File: config.mk
export PLATFORM = ihp-sg13g2
export DESIGN_NAME = l1c_axi_master
export DESIGN_NICKNAME = d
export VERILOG_FILES = /design/src/rtl/l1c_axi_master_pkg.sv /design/src/rtl/axi_wstrb_gen.sv /design/src/rtl/l1c_axi_master.sv
export SDC_FILE = /design/constraint.sdc
export NUM_CORES = 1
export LEC_CHECK = 0
export BUFFER_PORTS_ARGS = -buffer_cell sg13g2_buf_2
export CORE_UTILIZATION = 42
export DETAILED_ROUTE_END_ITERATION = 10
export PLACE_DENSITY = 0.81
export SETUP_SLACK_MARGIN = 0.2
export SLEW_MARGIN = 20
export SYNTH_ARGS = -nofsm -noshare
export SYNTH_HDL_FRONTEND = slang
export SYNTH_SLANG_ARGS = --single-unit
export TNS_END_PERCENT = 100
File: constraint.sdc
create_clock -name clk -period 2.1 [get_ports clk]
set_input_delay 0.21 -clock clk [delete_from_list [all_inputs] [get_ports clk]]
set_output_delay 0.21 -clock clk [all_outputs]
set_load 0.01 [all_outputs]
File: src/rtl/l1c_axi_master_pkg.sv
// Shared definitions for the L1 cache AXI master.
// Holds the cache access-type encodings, the data width, the AXI constants driven on the
// address channels, and the master FSM state type.
package l1c_axi_master_pkg;

    localparam int unsigned DATA_BITS = 32;

    // Cache access-type encodings carried on mem_type.
    localparam logic [2:0] CACHE_BYTE    = 3'd0;
    localparam logic [2:0] CACHE_HWORD   = 3'd1;
    localparam logic [2:0] CACHE_WORD    = 3'd2;
    localparam logic [2:0] CACHE_BYTE_U  = 3'd4;
    localparam logic [2:0] CACHE_HWORD_U = 3'd5;

    // AXI constants.
    localparam logic [1:0] AXI_BURST_INCR = 2'b01;
    localparam logic [2:0] AXI_SIZE_WORD  = 3'b010;
    localparam logic [3:0] AXI_LEN_LINE   = 4'd3;
    localparam logic [3:0] AXI_LEN_SINGLE = 4'd0;
    localparam logic [3:0] AXI_ID         = 4'h0;

    typedef enum logic [2:0] {
        StIdle,
        StRaddr,
        StRdata,
        StWaddr,
        StWresp
    } state_e;

endpackage

File: src/rtl/axi_wstrb_gen.sv
// Write-lane formatter: turns a cache store (type, low address bits, data) into the AXI write
// strobe and lane-replicated write data.
// Ports:
//   type_i    - cache access type (CACHE_* encoding)
//   addr_lo_i - byte address bits [1:0]
//   data_i    - store data, right-aligned
//   wstrb_o   - byte strobe for the 32-bit bus
//   wdata_o   - store data replicated across all lanes
module axi_wstrb_gen
    import l1c_axi_master_pkg::*;
(
    input  logic [2:0]           type_i,
    input  logic [1:0]           addr_lo_i,
    input  logic [DATA_BITS-1:0] data_i,
    output logic [3:0]           wstrb_o,
    output logic [DATA_BITS-1:0] wdata_o
);

    always_comb begin
        wstrb_o = 4'b1111;
        wdata_o = data_i;
        case (type_i)
            CACHE_BYTE, CACHE_BYTE_U: begin
                wstrb_o = 4'b0001 << addr_lo_i;
                wdata_o = {4{data_i[7:0]}};
            end
            CACHE_HWORD, CACHE_HWORD_U: begin
                wstrb_o = 4'b0011 << {addr_lo_i[1], 1'b0};
                wdata_o = {2{data_i[15:0]}};
            end
            default: begin
                wstrb_o = 4'b1111;
                wdata_o = data_i;
            end
        endcase
    end

endmodule

File: src/rtl/l1c_axi_master.sv
// L1 cache to AXI3-style master bridge.
// Reads fetch a 4-beat INCR line burst and hand each beat to the cache as it arrives; writes
// issue a single-beat INCR store with lane strobes.
// Ports:
//   clk, rst                - clock, asynchronous active-high reset
//   mem_req/mem_write/...   - cache request side; mem_out/mem_wait report beats and completion
//   AR*/R*                  - AXI read address and read data channels
//   AW*/W*/B*               - AXI write address, write data and write response channels
module l1c_axi_master
    import l1c_axi_master_pkg::*;
(
    input  logic                 clk,
    input  logic                 rst,
    // Cache side
    input  logic                 mem_req,
    input  logic                 mem_write,
    input  logic [31:0]          mem_addr,
    input  logic [DATA_BITS-1:0] mem_in,
    input  logic [2:0]           mem_type,
    output logic [DATA_BITS-1:0] mem_out,
    output logic                 mem_wait,
    // AXI read address
    output logic [3:0]           ARID,
    output logic [31:0]          ARADDR,
    output logic [3:0]           ARLEN,
    output logic [2:0]           ARSIZE,
    output logic [1:0]           ARBURST,
    output logic                 ARVALID,
    input  logic                 ARREADY,
    // AXI read data
    input  logic [3:0]           RID,
    input  logic [DATA_BITS-1:0] RDATA,
    input  logic [1:0]           RRESP,
    input  logic                 RLAST,
    input  logic                 RVALID,
    output logic                 RREADY,
    // AXI write address
    output logic [3:0]           AWID,
    output logic [31:0]          AWADDR,
    output logic [3:0]           AWLEN,
    output logic [2:0]           AWSIZE,
    output logic [1:0]           AWBURST,
    output logic                 AWVALID,
    input  logic                 AWREADY,
    // AXI write data
    output logic [DATA_BITS-1:0] WDATA,
    output logic [3:0]           WSTRB,
    output logic                 WLAST,
    output logic                 WVALID,
    input  logic                 WREADY,
    // AXI write response
    input  logic [3:0]           BID,
    input  logic [1:0]           BRESP,
    input  logic                 BVALID,
    output logic                 BREADY
);

    state_e               state_q;
    logic [31:0]          addr_q;
    logic [DATA_BITS-1:0] data_q;
    logic [2:0]           type_q;
    logic [1:0]           beat_q;
    logic                 aw_done_q;
    logic                 w_done_q;
    logic                 arvalid_q;
    logic                 awvalid_q;
    logic                 wvalid_q;
    logic                 rready_q;
    logic                 bready_q;

    logic aw_fin;
    logic w_fin;

    // Response IDs and status codes are not used: one outstanding transaction, errors ignored.
    logic unused_axi;
    assign unused_axi = ^{RID, RRESP, BID, BRESP};

    // A channel counts as finished once it handshook now or in an earlier cycle.
    assign aw_fin = aw_done_q | (awvalid_q & AWREADY);
    assign w_fin  = w_done_q  | (wvalid_q  & WREADY);

    always_ff @(posedge clk or posedge rst) begin
        if (rst) begin
            state_q   <= StIdle;
            addr_q    <= '0;
            data_q    <= '0;
            type_q    <= '0;
            beat_q    <= '0;
            aw_done_q <= 1'b0;
            w_done_q  <= 1'b0;
            arvalid_q <= 1'b0;
            awvalid_q <= 1'b0;
            wvalid_q  <= 1'b0;
            rready_q  <= 1'b0;
            bready_q  <= 1'b0;
        end else begin
            case (state_q)
                StIdle: begin
                    if (mem_req) begin
                        addr_q <= mem_addr;
                        if (mem_write) begin
                            data_q    <= mem_in;
                            type_q    <= mem_type;
                            aw_done_q <= 1'b0;
                            w_done_q  <= 1'b0;
                            awvalid_q <= 1'b1;
                            wvalid_q  <= 1'b1;
                            state_q   <= StWaddr;
                        end else begin
                            arvalid_q <= 1'b1;
                            state_q   <= StRaddr;
                        end
                    end
                end
                StRaddr: begin
                    if (ARREADY) begin
                        arvalid_q <= 1'b0;
                        rready_q  <= 1'b1;
                        beat_q    <= '0;
                        state_q   <= StRdata;
                    end
                end
                StRdata: begin
                    if (RVALID) begin
                        beat_q <= beat_q + 2'd1;
                        // Early RLAST ends the burst just like the fourth beat does.
                        if (RLAST || beat_q == 2'd3) begin
                            beat_q   <= '0;
                            rready_q <= 1'b0;
                            state_q  <= StIdle;
                        end
                    end
                end
                StWaddr: begin
                    if (awvalid_q && AWREADY) begin
                        awvalid_q <= 1'b0;
                        aw_done_q <= 1'b1;
                    end
                    if (wvalid_q && WREADY) begin
                        wvalid_q <= 1'b0;
                        w_done_q <= 1'b1;
                    end
                    if (aw_fin && w_fin) begin
                        awvalid_q <= 1'b0;
                        wvalid_q  <= 1'b0;
                        aw_done_q <= 1'b0;
                        w_done_q  <= 1'b0;
                        bready_q  <= 1'b1;
                        state_q   <= StWresp;
                    end
                end
                StWresp: begin
                    if (BVALID) begin
                        bready_q <= 1'b0;
                        state_q  <= StIdle;
                    end
                end
                default: state_q <= StIdle;
            endcase
        end
    end

    // Beat and completion strobes are combinational so data reaches the cache with no delay.
    always_comb begin
        mem_wait = 1'b1;
        case (state_q)
            StIdle:  mem_wait = mem_req;
            StRdata: mem_wait = ~RVALID;
            StWresp: mem_wait = ~BVALID;
            default: mem_wait = 1'b1;
        endcase
    end

    assign mem_out = (state_q == StRdata && RVALID) ? RDATA : '0;

    assign ARID    = AXI_ID;
    assign ARADDR  = {addr_q[31:4], 4'b0000};
    assign ARLEN   = AXI_LEN_LINE;
    assign ARSIZE  = AXI_SIZE_WORD;
    assign ARBURST = AXI_BURST_INCR;
    assign ARVALID = arvalid_q;
    assign RREADY  = rready_q;

    assign AWID    = AXI_ID;
    assign AWADDR  = addr_q;
    assign AWLEN   = AXI_LEN_SINGLE;
    assign AWSIZE  = AXI_SIZE_WORD;
    assign AWBURST = AXI_BURST_INCR;
    assign AWVALID = awvalid_q;
    assign WLAST   = 1'b1;
    assign WVALID  = wvalid_q;
    assign BREADY  = bready_q;

    axi_wstrb_gen u_wstrb_gen (
        .type_i    (type_q),
        .addr_lo_i (addr_q[1:0]),
        .data_i    (data_q),
        .wstrb_o   (WSTRB),
        .wdata_o   (WDATA)
    );

endmodule

File: ihp-sg13g2_excerpts/config.mk
# From ihp-sg13g2/config.mk (excerpt)
# The design's config.mk overrides what is set with ?=.
export DONT_USE_CELLS += \
sg13g2_lgcp_1 \
sg13g2_sighold \
sg13g2_slgcp_1 \
sg13g2_dfrbp_2
export MIN_ROUTING_LAYER    ?= Metal2
export MAX_ROUTING_LAYER    ?= Metal5
File: ihp-sg13g2_excerpts/tech.lef
# From ihp-sg13g2/lef/sg13g2_tech.lef (excerpt)
LAYER Metal1
  TYPE ROUTING ;
  DIRECTION HORIZONTAL ;
  PITCH 0.42 ;
  WIDTH 0.16 ;
END Metal1
LAYER Metal2
  TYPE ROUTING ;
  DIRECTION VERTICAL ;
  PITCH 0.48 ;
  WIDTH 0.20 ;
END Metal2
LAYER Metal3
  TYPE ROUTING ;
  DIRECTION HORIZONTAL ;
  PITCH 0.42 ;
  WIDTH 0.20 ;
END Metal3
LAYER Metal4
  TYPE ROUTING ;
  DIRECTION VERTICAL ;
  PITCH 0.48 ;
  WIDTH 0.20 ;
END Metal4
LAYER Metal5
  TYPE ROUTING ;
  DIRECTION HORIZONTAL ;
  PITCH 0.42 ;
  WIDTH 0.20 ;
END Metal5
# From ihp-sg13g2/lef/sg13g2_stdcell.lef (excerpt)
SITE CoreSite
  CLASS CORE ;
  SIZE 0.48 BY 3.78 ;
END CoreSite
File: ihp-sg13g2_excerpts/setRC.tcl
# From ihp-sg13g2/setRC.tcl (excerpt)
# kohm/um and pF/um, for estimates until the routed wires are extracted.
set_layer_rc -layer Metal2 -resistance 2.53519E-03 -capacitance 1.69121E-04
set_layer_rc -layer Metal3 -resistance 1.54329E-03 -capacitance 1.82832E-04
set_layer_rc -layer Metal4 -resistance 6.31424E-04 -capacitance 1.66454E-04
set_layer_rc -layer Metal5 -resistance 6.84051E-04 -capacitance 8.57431E-05
set_wire_rc -signal -resistance 2.07259E-03 -capacitance 1.73072E-04
set_wire_rc -clock -resistance 2.48603E-03 -capacitance 1.44812E-04
File: ihp-sg13g2_excerpts/cells.lib
/* Excerpt of the cell library that the flow read, with its values unchanged. Cells: for some kinds
   of gate, the type with the most total area after synthesis (run 1). It also covers part of the
   worst setup path after synthesis (run 1). Delay tables are given for some arcs of that path.
   Other cells, attributes and tables are omitted. */
/* ihp-sg13g2/lib/sg13g2_stdcell_typ_1p20V_25C.lib */
library (sg13g2_stdcell_typ_1p20V_25C) {
  delay_model : table_lookup;
  capacitive_load_unit (1,pf);
  leakage_power_unit : "1pW";
  time_unit : "1ns";
  voltage_unit : "1V";
  nom_temperature : 25;
  nom_voltage : 1.2;
  operating_conditions (sg13g2_stdcell_typ_1p20V_25C) {
    process : 1;
    temperature : 25;
    voltage : 1.2;
  }
  lu_table_template (TIMING_DELAY_7x7ds1) {
    variable_1 : input_net_transition;
    variable_2 : total_output_net_capacitance;
  }
  cell (sg13g2_and2_1) {
    area : 9.072;
    cell_leakage_power : 137.61;
    pin (X) {
      direction : "output";
      function : "(A*B)";
      timing () {
        related_pin : "B";
        timing_sense : positive_unate;
        timing_type : combinational;
        cell_rise (TIMING_DELAY_7x7ds1) {
          index_1 ("0.0186, 0.0966, 0.174, 0.3294, 0.6408, 1.263, 2.5074");
          index_2 ("0.001, 0.0234, 0.039, 0.0648, 0.108, 0.18, 0.3");
          values ( \
            "0.0708644, 0.139707, 0.183297, 0.254913, 0.374553, 0.573992, 0.906072", \
            "0.101782, 0.171414, 0.21506, 0.286705, 0.406499, 0.60576, 0.938076", \
            "0.12286, 0.19369, 0.237393, 0.309169, 0.428788, 0.628273, 0.960245", \
            "0.153264, 0.226618, 0.270243, 0.341977, 0.461873, 0.661303, 0.993491", \
            "0.194895, 0.275986, 0.319144, 0.390797, 0.510158, 0.709518, 1.04161", \
            "0.249501, 0.343695, 0.388548, 0.460117, 0.57928, 0.778562, 1.11102", \
            "0.321032, 0.436225, 0.485923, 0.559083, 0.679413, 0.879465, 1.2122" \
          );
        }
      }
    }
    pin (A) {
      direction : "input";
      capacitance : 0.00254256;
    }
    pin (B) {
      direction : "input";
      capacitance : 0.00253612;
    }
  }
  cell (sg13g2_buf_1) {
    area : 7.2576;
    cell_leakage_power : 110.317;
    pin (X) {
      direction : "output";
      function : "A";
    }
    pin (A) {
      direction : "input";
      capacitance : 0.00226339;
    }
  }
  cell (sg13g2_dfrbpq_1) {
    area : 48.9888;
    cell_leakage_power : 510.516;
    pin (Q) {
      direction : "output";
      function : "IQ";
      timing () {
        related_pin : "CLK";
        timing_sense : non_unate;
        timing_type : rising_edge;
        cell_rise (TIMING_DELAY_7x7ds1) {
          index_1 ("0.0186, 0.0966, 0.174, 0.3294, 0.6408, 1.263, 2.5074");
          index_2 ("0.001, 0.0234, 0.039, 0.0648, 0.108, 0.18, 0.3");
          values ( \
            "0.156312, 0.221556, 0.264872, 0.336742, 0.456284, 0.655461, 0.98727", \
            "0.193883, 0.259702, 0.303134, 0.374646, 0.494267, 0.693571, 1.02603", \
            "0.219552, 0.28525, 0.328671, 0.400172, 0.519756, 0.718981, 1.05283", \
            "0.258003, 0.323679, 0.367198, 0.438686, 0.558207, 0.75734, 1.0894", \
            "0.313349, 0.378983, 0.422406, 0.494019, 0.613563, 0.812697, 1.14462", \
            "0.389671, 0.455303, 0.498808, 0.570266, 0.689911, 0.889149, 1.22102", \
            "0.492522, 0.55849, 0.601935, 0.673454, 0.793027, 0.992345, 1.32417" \
          );
        }
      }
    }
    pin (CLK) {
      direction : "input";
      capacitance : 0.00276968;
    }
    pin (D) {
      direction : "input";
      capacitance : 0.00141962;
    }
    pin (RESET_B) {
      direction : "input";
      capacitance : 0.00508666;
    }
    ff (IQ,IQN) {
      clear : "RESET_B'";
      clocked_on : "CLK";
      next_state : "D";
    }
  }
  cell (sg13g2_mux2_1) {
    area : 18.144;
    cell_leakage_power : 246.339;
    pin (X) {
      direction : "output";
      function : "(!S*A0)+(S*A1)";
    }
    pin (A0) {
      direction : "input";
      capacitance : 0.00278055;
    }
    pin (A1) {
      direction : "input";
      capacitance : 0.00288461;
    }
    pin (S) {
      direction : "input";
      capacitance : 0.00505031;
    }
  }
  cell (sg13g2_nor2b_1) {
    area : 9.072;
    pin (Y) {
      direction : "output";
      function : "!(A+!B_N)";
      timing () {
        related_pin : "B_N";
        timing_sense : positive_unate;
        timing_type : combinational;
        cell_rise (TIMING_DELAY_7x7ds1) {
          index_1 ("0.0186, 0.0966, 0.174, 0.3294, 0.6408, 1.263, 2.5074");
          index_2 ("0.001, 0.0234, 0.039, 0.0648, 0.108, 0.18, 0.3");
          values ( \
            "0.0718906, 0.203199, 0.292994, 0.441362, 0.689935, 1.10338, 1.79305", \
            "0.105429, 0.236985, 0.327056, 0.475574, 0.724119, 1.13847, 1.82787", \
            "0.126989, 0.258726, 0.348764, 0.49739, 0.746092, 1.15988, 1.85035", \
            "0.15766, 0.290193, 0.380441, 0.529099, 0.777586, 1.19165, 1.88131", \
            "0.199678, 0.335331, 0.425212, 0.574097, 0.822785, 1.23694, 1.92687", \
            "0.257633, 0.399417, 0.489182, 0.638048, 0.887326, 1.3009, 1.99071", \
            "0.33249, 0.488753, 0.578974, 0.728364, 0.977157, 1.39116, 2.08124" \
          );
        }
      }
    }
    pin (A) {
      direction : "input";
      capacitance : 0.00292348;
    }
    pin (B_N) {
      direction : "input";
      capacitance : 0.00226593;
    }
  }
}
# Yosys cells after proc, flatten, opt, wreduce, memory -nomap -nowiden
# Index checks and enable logic that the tools add are counted.
# totals
register_bits	79
input_bits	121
output_inout_bits	165
elab_cells	104
# classes
n_addsub	1
n_eq_ne	18
n_shift	2
muxes	43
bitwise	6
reduce_logical	22
# op_table
operator	n
$pmux 32 s2	1
$mux 32	1
$mux 1	20
$mux 3	6
$ne 2x2->1 const B	8
$reduce_and 4->1	4
$pmux 3 s5	1
$pmux 1 s2	7
$eq 3x3->1 const B	3
$reduce_and 3->1	3
$mux 2	4
$pmux 4 s2	1
$reduce_bool 2->1	4
$eq 3x1->1 const B	2
$eq 3x2->1 const B	2
$logic_not 3->1	2
$ne 3x3->1 const B	2
$reduce_and 6->1	1
$logic_and 1x1->1	4
$pmux 2 s2	1
$reduce_or 2->1	2
$shl 1x2->4 const A	1
$shl 2x2->4 const A	1
$pmux 1 s3	1
other kinds (7)	10

# Logic depth before layout (Yosys ltp)
# Gate-level depths: netlist (run 1).
# logic_depth
word_depth	5
depth_mapped	7
ltp_nobuf	4

# Cells and area by module
# A second synthesis (run 1) with hierarchy kept.
# unflattened
hier_cells	368
area_unflattened_um2	7437.2
# by_module_without_submodules
mod	instances	cells_per_inst	area_per_inst_um2	seq_area_each_um2
l1c_axi_master	1	317	6682.4	3870.1
axi_wstrb_gen	1	51	754.8	0.0

# Worst setup path after synthesis (run 1)
# OpenSTA, ideal clock, no wires.
# synth_timing
path_type	register -> output
startpoint	reg state_q[1]
endpoint	out mem_out[10]
arrival_time_ns	0.873
t_required_ns	1.890
slack_ns	1.017
path_stages_with_launch	6
n_path_buf	2
path_cell_list	dfrbpq_1 -> nor2b_1 -> and2_1 -> buf_1 -> buf_1 -> and2_1
# synth_via
elab_chain_len	3
# synth_lines
element	line	rtl
start: declaration	l1c_axi_master.sv:58	state_e state_q;
start signal: assignment	l1c_axi_master.sv:84	state_q <= StIdle;
start signal: assignment	l1c_axi_master.sv:108	state_q <= StWaddr;
start signal: assignment	l1c_axi_master.sv:111	state_q <= StRaddr;
$eq 3x2->1	l1c_axi_master.sv:174	assign mem_out = (state_q == StRdata && RVALID) ? RDATA : '0;
$logic_and 1x1->1	l1c_axi_master.sv:174	
$mux 32	l1c_axi_master.sv:174	
end: declaration	l1c_axi_master.sv:20	output logic [DATA_BITS-1:0] mem_out,
# No other way between the ends.

# Worst setup path after layout (run 1)
# layout_timing
startpoint	reg state_q[1]
endpoint	out mem_out[1]
# The elaborated chain is that of the path after synthesis.

# Use of the excerpt's cells after synthesis (run 1)
# synth_cells_by_type
cell_type	n	total_area_um2
dfrbpq_1	78	3821.1
mux2_1	83	1506.0
buf_1	77	558.8
and2_1	33	299.4
nor2b_1	11	99.8
types not in the excerpt (21)	107	970.7
total	389	7255.7

# Worst setup path after synthesis (run 1), arc by arc
# OpenSTA, ideal clock, no wires.
# synth_path_start
path_type	register -> output
launch_clk_at_ns	0.0000
# synth_arcs
cell_type	pins	edge_in_out	in_slew_ns	fanout	load_cap_pF	cell_delay_ns	t_out_ns
dfrbpq_1	CLK to Q	rise to rise	0.0000	8	0.0259	0.2193	0.2193
nor2b_1	B_N to Y	rise to rise	0.1130	4	0.0112	0.1698	0.3891
and2_1	B to X	rise to rise	0.1118	1	0.0023	0.1099	0.4990
buf_1	A to X	rise to rise	0.0259	6	0.0152	0.0943	0.5934
buf_1	A to X	rise to rise	0.0711	10	0.0259	0.1451	0.7385
and2_1	B to X	rise to rise	0.1139	1	0.0100	0.1346	0.8730
# synth_path_end
arrival_time_ns	0.8730
t_required_ns	1.8900
slack_ns	1.0170

==> results of run 1 <==
[logic make-up after synthesis]
kind of cell | after synthesis | synth area share
AOI/OAI and AO/OA | 43 | 0.0570
and+or+nand+nor | 90 | 0.110
buffers and inverters | 93 | 0.0965
other | 2 | 0.00200
DFF | 78 | 0.527
muxes | 83 | 0.208
[flip-flops by register name, summed over array words and instances, names as in the netlist]
register   flops
ARVALID        1
AWADDR        32
AWVALID        1
BREADY         1
RREADY         1
WVALID         1
aw_done_q      1
beat_q         2
data_q        32
state_q        3
type_q         2
w_done_q       1
[cell type report]
cell class	count	area (µm²)
Fill cell	888	7170
Sequential cell	78	3820
Multi-Input combinational cell	216	2720
Timing Repair Buffer	277	2460
Clock buffer	17	392
Tie cell	31	225
Inverter	7	38.1
Clock inverter	2	10.9
[power by group through the flow]
stage	Combinational, mW	Clock [mW]	Sequential, mW
4_1_cts	2.77	0.975	3.40
5_1_grt	2.96	1.04	3.48
2_1_floorplan	1.63	0	3.35
6_report	2.75	0.952	3.39
3_5_place_dp	2.76	0	3.42
3_3_place_gp	2.71	0	3.39
[placed cells by master (no fill, tap or decap), types with 3 or more instances in the layout]
master      n
inv_1       9
a21o_1      6
nor2_1      8
mux2_1     83
tielo      24
and2_1     32
buf_2     244
tiehi       7
buf_8      16
nand3b_1    3
nand3_1     4
buf_1      32
a21oi_1    16
dfrbpq_1   78
nand2b_1    3
nand2_1    17
o21ai_1    20
nor2b_1    11
[metrics by stage]
stage	utilization	area (µm²)	std cells	hold WS, ns	setup WS, ns
6_report	0.574	9670	628	0.0721	0.360
5_1_grt	0.574	9670	628	0.0224	0.219
4_1_cts	0.574	9670	628	0.0514	0.304
3_5_place_dp	0.550	9260	609	0.284	0.639
3_3_place_gp	0.550	9260	609	0.271	0.691
2_1_floorplan	-	7470	418	0.261	0.328
[how the worst max path moves through the flow]
stage                       endpoint  slack (ns)  cells past startpoint
after floorplan              ARVALID        0.33                      1
after global placement    data_q[11]        0.69                      6
after detailed placement  data_q[28]        0.64                      6
after CTS                 mem_out[1]        0.30                      6
after global routing      mem_out[1]        0.22                      6
final                     mem_out[1]        0.36                      6
[layer usage]
metal | vias up | track usage | share of wire
Metal2 | 1556 | 0.221 | 0.53
Metal4 | 0 | 0 | 0.0094
Metal5 | - | 0 | 0
Metal1 | 1754 | - | -
Metal3 | 34 | 0.148 | 0.46
==> impl_metrics.toml, run 1 <==
[synthesis]
synthCells = 389
synth-seq-area-share = 0.527
syn_area_um2 = 7260
synth_most_common_cell = "mux2_1"
synthTopCellsByCount = "83 x mux2_1, 78 x dfrbpq_1, 77 x buf_1"
avgSynthCellArea_um2 = 18.7
yosys.area.top_type_share = 0.527
synthDistinctLibCells = 26
yosys-top-cells-area = "dfrbpq_1 53%, mux2_1 21%, buf_1 7.7%, and2_1 4.1%, o21ai_1 2.5%"
yosys_register_bits = 78
ys.warnings.count = 1
yosys_most_used_dff = "dfrbpq_1"
yosysTopAreaCell = "dfrbpq_1"

[power_and_ir_drop]
power.total_mw = 7.09
combPwrFrac = 0.388
p_seq_frac = 0.478
netSwitchingFraction = 0.284
p_switching_mw = 2.01
internal_power_mw = 5.08
vdd_drop_max_uv = 5270
p_per_area_nw_per_um2 = 734
clkPwrFrac = 0.134
p_leak_nw = 521

[timing]
drv_fanout = 1
setup_tns_ns = 0
slew_viol_final = 0
timing.final.crit_share = 0.828
max_slew_margin = 0.798
finalSetupViolCount = 0
hold_violations = 0
final_period_minus_worst_setup_slack_ns = 1.74
finClkSkew_ns = 0.00230
worstMarginPinSlew_ns = 0.505
max_freq_ghz = 0.575
rsz0062_at_grt = "false"

[setup_path]
r2r-start = "state_q[1]"
cp_top_family = "simple AND/OR/NAND/NOR gates"
startpoint_type = "register"
r2r_end = "data_q[28]"
rr_worst_depth = 6
crit_type = "register to output pin"
critPathCaptureType = "output pin"
required_ns = 1.89
critPathArrivalTime_ns = 1.53
slowest_stage = "dfrbpq_1"
crit_chain = "nor2b_1, and2_2, buf_1, buf_1, and2_1, buf_2"
crit_buf_inv = 3
r2r_slack_ns = 0.66
cp_max_fo = 8
critical_path.max_stage_delay_ns = 0.27
crit_top_cell = "buf_1"
crit_path_start = "state_q[1]"

[global_route]
gr-total-overflow = 0
grt_pass1_wl_um = 27800
grt_max_degree = 17
grt_pass1_vias = 3660
antenna_found_initial = 0
grt_usage = 0.0904

[die]
die_area_um2 = 27700
die_h_um = 166
core_area_um2 = 16800
well_tap_count = 0
ios = 286
chipWidth_um = 166
rows = 34
initial_utilization = 0.431

[hold_path]
min_path_cells = 2
min_to = "data_q[24]"
hp-class = "input port to register"
hp-start = "mem_in[24]"

[cts]
htreeDepth = 4
root_buffer = "buf_4"
cts_hold_buffers = 0
cts_tree = "built"
cts.repair.resized = 0
clock-sinks = 78
clk_latency_ns = 0.33
postCtsSetupRepairBufs = 0
cts_buffer_depth = 2
numCtsBuffers = 17
clkTransAtPathRegs_ns = 0.03

[detailed_routing]
drtIter0Drc = 170
antenna_left = 0
wl_metal4_um = 177
wl_metal3_um = 8710
avgViaCountPerCell = 5.32
drt-metal2-wl_um = 9980
num_vias = 3344
drt-pass1-iter-count = 4
wl_um = 18900
avgRoutedWirePerCell_um = 30.0
drcViolationCount = 0

[job]
drv_cap = 0

[outcome]
violations = "fanout limit"
outcome = "finished with violations"

[placed_design]
gp_congestion = 0.612
numPortBuffers = 241
hpwl_um = 16000

[cells_and_area]
num_antenna_cells = 0
drive_gt1_frac = 0.420
area_growth_pct = 33.3
num-nets-final = 749
Note: power is estimated with default switching activity, not from simulation.
==> inputs of run 2 (changes only) <==
Settings changed: CORE_UTILIZATION 42 to 40.
Clock period 2.1 ns to 1.5 ns, I/O delays scaled along.
==> run 2 against run 1 <==
Compared with the run above: the run still ends with fanout limit unresolved; worst setup slack lost 0.17 ns; cell area rose by 13%; via count is 12% higher; first-iteration DRC count is 20% higher; hold slack got worse by 0.050 ns; non-clock buffer count increased by 77; clock power grew 41%; die area up 3.9%; sequential power increased by 40%; total power up 47%; register-to-register slack got worse by 0.37 ns; count of clock-buffer cells in the layout stayed put; critical path type unchanged; largest cell class unchanged; highest routed layer unchanged.
==> impl_metrics.toml, run 2 (synthesis gave the netlist of run 1 again) <==
[setup_path]
critPathCaptureType = "output pin"
r2r-start = "state_q[2]"
crit_type = "register to output pin"
crit_buf_inv = 4
crit_chain = "buf_8, nor2b_2, and2_2, buf_2, buf_8, and2_1, buf_2"
cp_max_fo = 8
required_ns = 1.35
startpoint_type = "register"
slowest_stage = "dfrbpq_2"
crit_path_start = "state_q[2]"
critPathArrivalTime_ns = 1.16
cp_top_family = "buffers and inverters"
critical_path.max_stage_delay_ns = 0.21

[cts]
clock-sinks = 78
cts_tree = "built"
cts_buffer_depth = 2
htreeDepth = 4
clk_latency_ns = 0.33
numCtsBuffers = 17
clkTransAtPathRegs_ns = 0.03
root_buffer = "buf_4"

[timing]
worstMarginPinSlew_ns = 0.274
max_freq_ghz = 0.765
layout_setup_ws_ns = 0.193
rsz0062_at_grt = "true"
setup_tns_ns = 0
final_period_minus_worst_setup_slack_ns = 1.31
slew_viol_final = 0
finalSetupViolCount = 0
hold_violations = 0
timing.final.crit_share = 0.871
drv_fanout = 1
max_slew_margin = 0.891
finClkSkew_ns = 0.00392

[global_route]
grt_usage = 0.0879
grt_pass1_vias = 3802
grt_max_degree = 17
antenna_found_initial = 0
grt_pass1_wl_um = 28000
gr-total-overflow = 0

[placed_design]
hpwl_um = 15700
numPortBuffers = 241
place_area_um2 = 9320
post-place-ws_ns = 0.231
gp_congestion = 0.618

[die]
ios = 286
die_area_um2 = 28800
core_area_um2 = 17800
rows = 35
well_tap_count = 0
chipWidth_um = 170
initial_utilization = 0.408
die_h_um = 170

[cells_and_area]
num_antenna_cells = 0
layout_commonest_cell = "buf_2"
final_cell_mix = "253 x buf_2, 83 x mux2_1, 74 x dfrbpq_1"
drive_gt1_frac = 0.418
num-nets-final = 826
area_growth_pct = 50.4
fill_cells = 867
fin_area_um2 = 10900
fin_util = 0.614

[detailed_routing]
drcViolationCount = 0
num_vias = 3742
avgViaCountPerCell = 5.31
drt-pass1-iter-count = 4
drtIter0Drc = 204
avgRoutedWirePerCell_um = 29.0
wl_um = 20400
antenna_left = 0

[power_and_ir_drop]
p_seq_frac = 0.456
combPwrFrac = 0.415
internal_power_mw = 7.42
vdd_drop_max_uv = 11500
netSwitchingFraction = 0.287
clkPwrFrac = 0.129
power.total_mw = 10.4
p_switching_mw = 2.98
p_leak_nw = 532
p_per_area_nw_per_um2 = 954

[job]
drv_cap = 0

[outcome]
violations = "fanout limit"
outcome = "finished with violations"

[hold_path]
hp-start = "mem_in[17]"
hp-class = "input port to register"
-- run 2: cell count changes in the layout (fill, tap and decap cells not counted), sizes merged --
cell	previous run	this run
buf	294	317
dlygate4sd3	0	54
-- run 2: repair_timing --
action | in CTS | in global routing
pin swaps | 1 | 14
setup buffers | 7 | 12
setup endpoints to repair | 53 | 80
resized for setup | 25 | 10
hold buffers | 21 | 33
endpoints found under the hold margin | 21 | 33
-- run 2: worst register-to-register path, stage delays in order, from the launching register on --
cell,delay (ns)
dfrbpq_2,0.21
buf_4,0.09
nor2_2,0.11
nand3_1,0.25
buf_8,0.15
buf_2,0.13
mux2_1,0.16
-- run 2: path summary, 6_finish.rpt --
path | end | slack, ns | depth (start not counted)
max | mem_out[28] | 0.19 | 7
min | data_q[17] | 0.02 | 2
max reg2reg | AWADDR[26] | 0.29 | 6
min reg2reg | beat_q[1] | 0.30 | 2
max in group asynchronous | AWVALID | 0.94 | 4
min in group asynchronous | AWADDR[17] | 0.11 | 2
-- run 2: stage by stage --
| step | instances | hold WS [ns] |
|---|---|---|
| 2_1_floorplan | 418 | 0.261 |
| 3_3_place_gp | 613 | 0.273 |
| 3_5_place_dp | 613 | 0.292 |
| 4_1_cts | 660 | 0.0000303 |
| 5_1_grt | 705 | 0.00104 |
| 6_report | 705 | 0.0222 |
-- run 2: layer usage --
layer	global-route usage	up-vias	routed length, µm
Metal5	0	-	0
Metal4	0	0	527
Metal3	0.130	84	8040
Metal2	0.233	1746	11900
Metal1	-	1912	-
-- run 2: cell type report --
type / instances / area [µm²] / share of cell area
Sequential cell: 78 / 3830 / 0.351
Timing Repair Buffer: 354 / 3670 / 0.337
Multi-Input combinational cell: 216 / 2740 / 0.251
Clock buffer: 17 / 392 / 0.0359
Tie cell: 31 / 225 / 0.0206
Inverter: 7 / 39.9 / 0.00366
Clock inverter: 2 / 10.9 / 0.000998
-- run 2: power groups by stage --
| stage | sequential [mW] | clock, mW | combinational (mW) |
|---|---|---|---|
| after global placement | 4.72 | 0 | 3.84 |
| after global routing | 4.85 | 1.46 | 4.65 |
| final | 4.75 | 1.34 | 4.32 |
| after CTS | 4.74 | 1.38 | 4.12 |
| after floorplan | 4.68 | 0 | 2.29 |
| after detailed placement | 4.77 | 0 | 3.90 |
